--- src/rtl/pulse_period_meter_if.sv ---
// Bundle between the period meter and its consumer: pulse/enable inputs,
// the valid/ready result port and status outputs.
interface pulse_period_meter_if #(
  parameter int CNT_W  = 16,
  parameter int PCNT_W = 16
);
  logic              enable;
  logic              pulse_in;
  logic [CNT_W-1:0]  period_out;
  logic              period_ovf;
  logic              period_valid;
  logic              period_ready;
  logic [PCNT_W-1:0] pulse_count;
  logic              drop_sticky;
  logic              busy;

  modport master (
    output enable, pulse_in, period_ready,
    input  period_out, period_ovf, period_valid, pulse_count, drop_sticky, busy
  );

  modport slave (
    input  enable, pulse_in, period_ready,
    output period_out, period_ovf, period_valid, pulse_count, drop_sticky, busy
  );
endinterface

--- src/rtl/pulse_period_meter.sv ---
// Measures clk cycles between consecutive edge-detector pulses, counts pulses,
// and holds each period in a one-deep valid/ready output register.
module pulse_period_meter #(
  parameter int CNT_W  = 16,
  parameter int PCNT_W = 16
) (
  input  logic clk,
  input  logic reset,
  pulse_period_meter_if.slave bus
);

  typedef enum logic [1:0] {
    IDLE       = 2'd0,
    WAIT_FIRST = 2'd1,
    MEASURE    = 2'd2
  } state_t;

  localparam logic [CNT_W-1:0] CNT_MAX = '1;

  state_t            state;
  logic              busy_r;
  logic [CNT_W-1:0]  cnt_p0;
  logic              ovf_p0;
  logic [PCNT_W-1:0] pcnt;

  logic [CNT_W-1:0]  period_p1;
  logic              ovf_p1;
  logic              vld_p1;
  logic              drop_r;

  logic take;
  logic done;
  logic accept;

  function automatic logic [CNT_W-1:0] sat_inc(input logic [CNT_W-1:0] v);
    return (v == CNT_MAX) ? v : v + 1'b1;
  endfunction

  assign take   = bus.enable && bus.pulse_in && (state != IDLE);
  assign done   = take && (state == MEASURE);
  assign accept = vld_p1 && bus.period_ready;

  // Stage p0: measurement FSM, period counter, pulse counter
  always_ff @(posedge clk) begin
    if (reset) begin
      state  <= IDLE;
      busy_r <= 1'b0;
      cnt_p0 <= '0;
      ovf_p0 <= 1'b0;
      pcnt   <= '0;
    end else begin
      if (take) pcnt <= pcnt + 1'b1;
      if (!bus.enable) begin
        state  <= IDLE;
        busy_r <= 1'b0;
        cnt_p0 <= '0;
        ovf_p0 <= 1'b0;
      end else begin
        case (state)
          IDLE: begin
            state  <= WAIT_FIRST;
            busy_r <= 1'b1;
          end
          WAIT_FIRST: begin
            if (bus.pulse_in) begin
              state  <= MEASURE;
              cnt_p0 <= CNT_W'(1);
            end
          end
          MEASURE: begin
            if (bus.pulse_in) begin
              cnt_p0 <= CNT_W'(1);
              ovf_p0 <= 1'b0;
            end else begin
              // Flag only once a cycle is actually lost, so a period of exactly CNT_MAX is exact.
              if (cnt_p0 == CNT_MAX) ovf_p0 <= 1'b1;
              cnt_p0 <= sat_inc(cnt_p0);
            end
          end
          default: begin
            state  <= IDLE;
            busy_r <= 1'b0;
          end
        endcase
      end
    end
  end

  // Stage p1: one-deep result register with back-pressure drop detection
  always_ff @(posedge clk) begin
    if (reset) begin
      period_p1 <= '0;
      ovf_p1    <= 1'b0;
      vld_p1    <= 1'b0;
      drop_r    <= 1'b0;
    end else if (done) begin
      if (!vld_p1 || bus.period_ready) begin
        period_p1 <= cnt_p0;
        ovf_p1    <= ovf_p0;
        vld_p1    <= 1'b1;
      end else begin
        drop_r <= 1'b1;
      end
    end else if (accept) begin
      vld_p1 <= 1'b0;
    end
  end

  assign bus.period_out   = period_p1;
  assign bus.period_ovf   = ovf_p1;
  assign bus.period_valid = vld_p1;
  assign bus.pulse_count  = pcnt;
  assign bus.drop_sticky  = drop_r;
  assign bus.busy         = busy_r;

endmodule

--- src/flat_wrapper.sv ---
// flat-port wrapper written by rule: the top's interface ports become plain ports
module pulse_period_meter_flat 
#(
  parameter int CNT_W  = 16,
  parameter int PCNT_W = 16
)
  (clk, reset, bus_enable, bus_pulse_in, bus_period_ready, bus_period_out, bus_period_ovf, bus_period_valid, bus_pulse_count, bus_drop_sticky, bus_busy);
  pulse_period_meter_if #(.CNT_W(CNT_W), .PCNT_W(PCNT_W)) bus_i ();
  input  logic clk;
  input  logic reset;
  input wire logic [$bits(bus_i.enable)-1:0] bus_enable;
  input wire logic [$bits(bus_i.pulse_in)-1:0] bus_pulse_in;
  input wire logic [$bits(bus_i.period_ready)-1:0] bus_period_ready;
  output wire logic [$bits(bus_i.period_out)-1:0] bus_period_out;
  output wire logic [$bits(bus_i.period_ovf)-1:0] bus_period_ovf;
  output wire logic [$bits(bus_i.period_valid)-1:0] bus_period_valid;
  output wire logic [$bits(bus_i.pulse_count)-1:0] bus_pulse_count;
  output wire logic [$bits(bus_i.drop_sticky)-1:0] bus_drop_sticky;
  output wire logic [$bits(bus_i.busy)-1:0] bus_busy;
  assign bus_i.enable = bus_enable;
  assign bus_i.pulse_in = bus_pulse_in;
  assign bus_i.period_ready = bus_period_ready;
  assign bus_period_out = bus_i.period_out;
  assign bus_period_ovf = bus_i.period_ovf;
  assign bus_period_valid = bus_i.period_valid;
  assign bus_pulse_count = bus_i.pulse_count;
  assign bus_drop_sticky = bus_i.drop_sticky;
  assign bus_busy = bus_i.busy;
  pulse_period_meter #(.CNT_W(CNT_W), .PCNT_W(PCNT_W)) u_core (.clk(clk), .reset(reset), .bus(bus_i));
endmodule
--- config.mk ---
export PLATFORM = ihp-sg13g2
export DESIGN_NAME = pulse_period_meter_flat
export DESIGN_NICKNAME = d
export VERILOG_FILES = /design/src/rtl/pulse_period_meter_if.sv /design/src/rtl/pulse_period_meter.sv /design/src/flat_wrapper.sv
export SDC_FILE = /design/constraint.sdc
export NUM_CORES = 1
export LEC_CHECK = 0
export ABC_AREA = 1
export BUFFER_PORTS_ARGS = -buffer_cell sg13g2_buf_2
export CAP_MARGIN = 5
export CORE_AREA = 24 24 153 156
export DETAILED_ROUTE_END_ITERATION = 8
export DIE_AREA = 0 0 177 180
export PLACE_DENSITY = 0.47
export SYNTH_ARGS = -nofsm -noshare
export SYNTH_HDL_FRONTEND = slang
export SYNTH_SLANG_ARGS = --single-unit
--- constraint.sdc ---
create_clock -name clk -period 2.6 [get_ports clk]
set_input_delay 0.39 -clock clk [delete_from_list [all_inputs] [get_ports clk]]
set_output_delay 0.39 -clock clk [all_outputs]
set_load 0.03 [all_outputs]
---- Word-level counts from Yosys, hierarchy flattened ----
Cells that the tools add are included.
operators by class
  $add $sub $neg .......................... 2
  multiply operators ...................... 0
  div/mod/pow operators ................... 0
  $lt $le $gt $ge ......................... 0
  equal/unequal tests ..................... 6
  shifts and indexed selects .............. 0
  multiplexer cells ....................... 12
  bitwise operators ....................... 3
  reductions and logical operators ........ 19
operator list
  cell                                                                    number
  16-bit two-way mux                                                      3
  16-bit by 1-bit adder with 16-bit output (second input constant)        2
  16-bit one-hot mux with 2 select lines                                  1
  16-bit equality test (second input constant)                            1
  2-bit AND reduction                                                     5
  2-bit nonzero test                                                      4
  2-bit one-hot mux with 3 select lines                                   1
  1-bit two-way mux                                                       5
  1-bit logical AND                                                       4
  2-bit != test (second input constant)                                   2
  2-bit OR reduction                                                      2
  3-bit != test (second input constant)                                   1
  1-bit inverter                                                          3
  3-bit AND reduction                                                     1
  2-bit by 1-bit equality test with 1-bit output (second input constant)  1
  2-bit equality test (second input constant)                             1
  2-bit logical NOT                                                       1
  2-bit two-way mux                                                       1
  1-bit one-hot mux with 2 select lines                                   1
  1-bit logical NOT                                                       1
  1-bit logical OR                                                        1
storage, ports and cells
  bits in registers ....................... 55
  bits in latches ......................... 0
  memory bits (writable) .................. 0
  bits in read-only memories .............. 0
  input port bits ......................... 5
  output and inout port bits .............. 36
  logic and storage cells ................. 51
  memories ................................ 0

---- Longest topological paths before layout ----
  depth in word-level cells ............... 5
  depth in mapped cells ................... 16
  depth with buffers taken out ............ 16

---- Worst setup path before layout ----
No wires, ideal clock.
  path type ............................... input to register
  from .................................... input bus_pulse_in
  to ...................................... register u_core.pcnt[12], in the netlist u_core.bus.pulse_count[12]
  library setup time ...................... 0.129 ns
  data arrival time ....................... 1.583 ns
  data required time ...................... 2.471 ns
  slack ................................... 0.888 ns
  stages .................................. 16
  buffers on the path ..................... 0
  cell sequence ........................... inv_1 nor3_2 nand3_1 nor2b_2 nand2_1 nor2b_2 nand2_1 nor2b_2 nand2_2 nor2_2 nand2_1 nor2b_2 nand2_1 inv_1 nor2_1 nor3_1
on the way
  word-level cells in the longest chain between the ends .. 2
ends and longest elaborated chain
  element                          RTL line                  text
  start, declared                  flat_wrapper.sv:12        input wire logic [$bits(bus_i.pulse_in)-1:0] bus_pulse_in;
  1-bit logical AND (2 in series)  pulse_period_meter.sv:39  assign take = bus.enable && bus.pulse_in && (state != IDLE);
  end signal, assigned             pulse_period_meter.sv:52  if (take) pcnt <= pcnt + 1'b1;
  end, declared                    pulse_period_meter.sv:24  logic [PCNT_W-1:0] pcnt;
No other way between the ends.
A chain may end at the register's enable or synchronous reset.

---- Worst setup path in the final report ----
  from .................................... register u_core.cnt_p0[0]
  to ...................................... register u_core.cnt_p0[13]
on the way
  word-level cells in the longest chain between the ends .. 4
  elaborated cells on any way between the ends .. 7
  those cells by class .................... 1 x add/sub; 2 x eq/ne; 3 x mux; 1 x reduce/logical
ends and longest elaborated chain
  element                                   RTL line                  text
  start, declared                           pulse_period_meter.sv:22  logic [CNT_W-1:0] cnt_p0;
  start signal, assigned                    pulse_period_meter.sv:77  cnt_p0 <= sat_inc(cnt_p0);
  16-bit by 1-bit adder with 16-bit output  pulse_period_meter.sv:36  return (v == CNT_MAX) ? v : v + 1'b1;
  16-bit two-way mux                        pulse_period_meter.sv:36
  16-bit two-way mux                        pulse_period_meter.sv:71  if (bus.pulse_in) begin
  16-bit one-hot mux with 2 select lines    pulse_period_meter.sv:59  case (state)
Parallel ways exist; a longest one is shown, timed or not. The select of a mux whose other input is x is not followed.

==> impl_metrics.ini <==
[routing]
first_pass_iters = 4
routed-via-count = 2191
ant_nets = 0
drc = 0
avgViaCountPerCell = 5.12
drtIter0Drc = 87
wl_metal3_mm = 3.84
wl_mm = 8.90
route.metal4.wl_um = 47
wl_per_cell_um = 20.8
drt-metal2-wl_mm = 5.01

[placed_design]
dp.cells = 418
io_buffers = 40
dp_hpwl_mm = 6.96
gp_congestion = 0.515

[sta]
drv_fanout = 0
setup_viol = 0
skew_ns = 0.00527
hold_ws_ns = 0.291
final_hold_viol_count = 0
slew_violations = 0
worst_pin_slew_ns = 0.320
fin_crit_sh_pct = 74.8
tns_ns = 0
fmax_mhz = 514
rsz0062_at_grt = no
period_minus_slack_ns = 1.94
slew_headroom_pct = 87.2

[hold_path]
hp-start = u_core.bus.period_out[1]
min_path_cells = 2
min_to = u_core.bus.period_out[1]
hp-class = reg2reg

[clock_network]
cts_hold_buf = 0
insertion_delay_ns = 0.24
cts_sinks = 55
cts_resized = 0
postCtsSetupBuffers = 0
cts_tree = done
cts_root_buf = buf_4
clockBufferDepth = 2
htree_levels = 3
clk_pin_slew_ns = 0.05
numCtsBuffers = 9

[worst_setup_path]
rr_startpoint = u_core.cnt_p0[0]
required_ns = 2.71
start_kind = flop
reg2reg_setup_slack_ns = 0.66
path_class = reg2reg
critPathCaptureType = flop
crit_fanout = 8
ff2ff_path_depth = 11
cp.arrival_ns = 2.06
cp-startpoint = u_core.cnt_p0[0]
reg2reg_to = u_core.cnt_p0[13]

[floorplanning]
die_x_um = 177
die_height_um = 180
dieArea_um2 = 31900
tap-cell-count = 0
initial_utilization_pct = 29.4
pin_count = 41
coreArea_um2 = 16500
rows = 34

[logic_synthesis]
yosys.area.top_type = dfrbpq_1
yosysTopAreaCellShare_pct = 55.5
synthCells = 317
ys_top_cells_by_area = dfrbpq_1, a21oi_1, inv_1, nand3_1, nor2_1
ys_seq_area_share_pct = 55.5
ys_types = 21
synthFlopType = dfrbpq_1
avgSynthCellArea_um2 = 15.3
yosysMostFrequentCell = dfrbpq_1
syn_area_um2 = 4860
netlist_top_cells_count = dfrbpq_1, inv_1, a21oi_1
ys_warn_count = 1
ys_ff_latch = 55

[grt]
grt_max_degree = 9
grt_pass1_wl_mm = 14.3
grt_pass1_vias = 2277
antenna_found_initial = 0
overflow = 0
track_usage_pct = 3.95

[layout]
num_antenna_cells = 0
fin_nets = 434
final_cell_count_no_fill = 428
synthToLayoutAreaGrowth_pct = 18.9
layout-drive-gt1-share_pct = 14.5

[power]
leakagePower_uw = 0.681
peakVddDrop_mv = 5.86
finalPower_uw = 1500
p_per_area_nw_per_um2 = 259

[run_status]
outcome = completed

[run]
drv_cap = 0
==> report_power, final <==
group / switching, uW / internal (uW)
clock network: 179 / 129
logic: 33.1 / 9.90
registers: 2.36 / 1140
==> area by class of cell <==
type	instances	area (um2)
clock buffer	9	131
clock inverter	1	5.44
fill	1123	10800
inverter	54	294
multi-input combinational	197	1770
sequential	55	2690
tie	55	399
timing repair buffer	57	486
==> worst max-delay path: stages (launching register included) <==
cell      delay, ns
dfrbpq_1       0.24
nand2_2        0.09
nor3_2         0.11
nand4_1        0.24
nor3_2         0.14
nand4_1        0.25
nor3_2         0.15
nand3_1        0.15
nand2_2        0.06
buf_1          0.18
nand3_1        0.12
a21oi_1        0.08
==> metal layers <==
layer   GRT usage (%)  vias up  share of wire, %
Metal1              -     1239                 -
Metal2           9.97      942                56
Metal3           6.19       10                43
Metal4              0        0              0.53
Metal5              0        -                 0
==> layout by cell type (no fill, tap or decap) <==
master,Yosys,layout
nor2b_2,4,4
buf_2,0,40
nor3_1,15,15
nand2b_1,8,8
nand2_1,28,28
nor2_1,31,31
inv_1,54,55
nand4_1,4,4
a21oi_1,44,44
nor2_2,1,1
tiehi,1,55
nand2_2,4,4
nor2b_1,2,2
nand3_1,29,29
dfrbpq_1,55,55
buf_4,1,9
xor2_1,2,2
o21ai_1,18,18
nor3_2,4,4
xnor2_1,3,3
buf_1,8,17
==> stage by stage <==
stage / area, um2 / utilization [%] / setup slack, ns
after detailed placement: 5640 / 34.1 / 0.630
after global routing: 5780 / 34.9 / 0.388
final: 5780 / 34.9 / 0.655
after CTS: 5780 / 34.9 / 0.644
after floorplan: 5250 / - / 0.888
after global placement: 5640 / 34.1 / 0.678
==> cell families (layout without fill, tap and decap cells) <==
| logic type | count (synthesis) | in the layout | share of synthesized area [%] |
|---|---|---|---|
| DFF | 55 | 55 | 55.5 |
| buffers and inverters | 64 | 121 | 8.03 |
| AOI/OAI and AO/OA | 62 | 62 | 11.6 |
| xor gates and xnor gates | 5 | 5 | 1.49 |
| and+or+nand+nor | 130 | 130 | 23.3 |
| other | 1 | 55 | 0.149 |
==> worst max-delay path by stage <==
| stage | to | slack [ns] | cells past startpoint |
|---|---|---|---|
| finish | u_core.cnt_p0[13] | 0.66 | 11 |
| global route | u_core.cnt_p0[13] | 0.39 | 11 |
| CTS | u_core.cnt_p0[13] | 0.64 | 11 |
| detailed placement | u_core.bus.pulse_count[12] | 0.63 | 17 |
| global placement | u_core.bus.pulse_count[12] | 0.68 | 17 |
| floorplan | u_core.bus.pulse_count[12] | 0.89 | 16 |
==> sequential cells by signal, indices dropped and copies added (netlist names) <==
name / count
u_core.bus.period_ovf: 1
u_core.bus.drop_sticky: 1
u_core.state: 2
u_core.ovf_p0: 1
u_core.bus.pulse_count: 16
u_core.bus.busy: 1
u_core.cnt_p0: 16
u_core.bus.period_valid: 1
u_core.bus.period_out: 16
No activity file was read; power rests on OpenSTA's default activity.
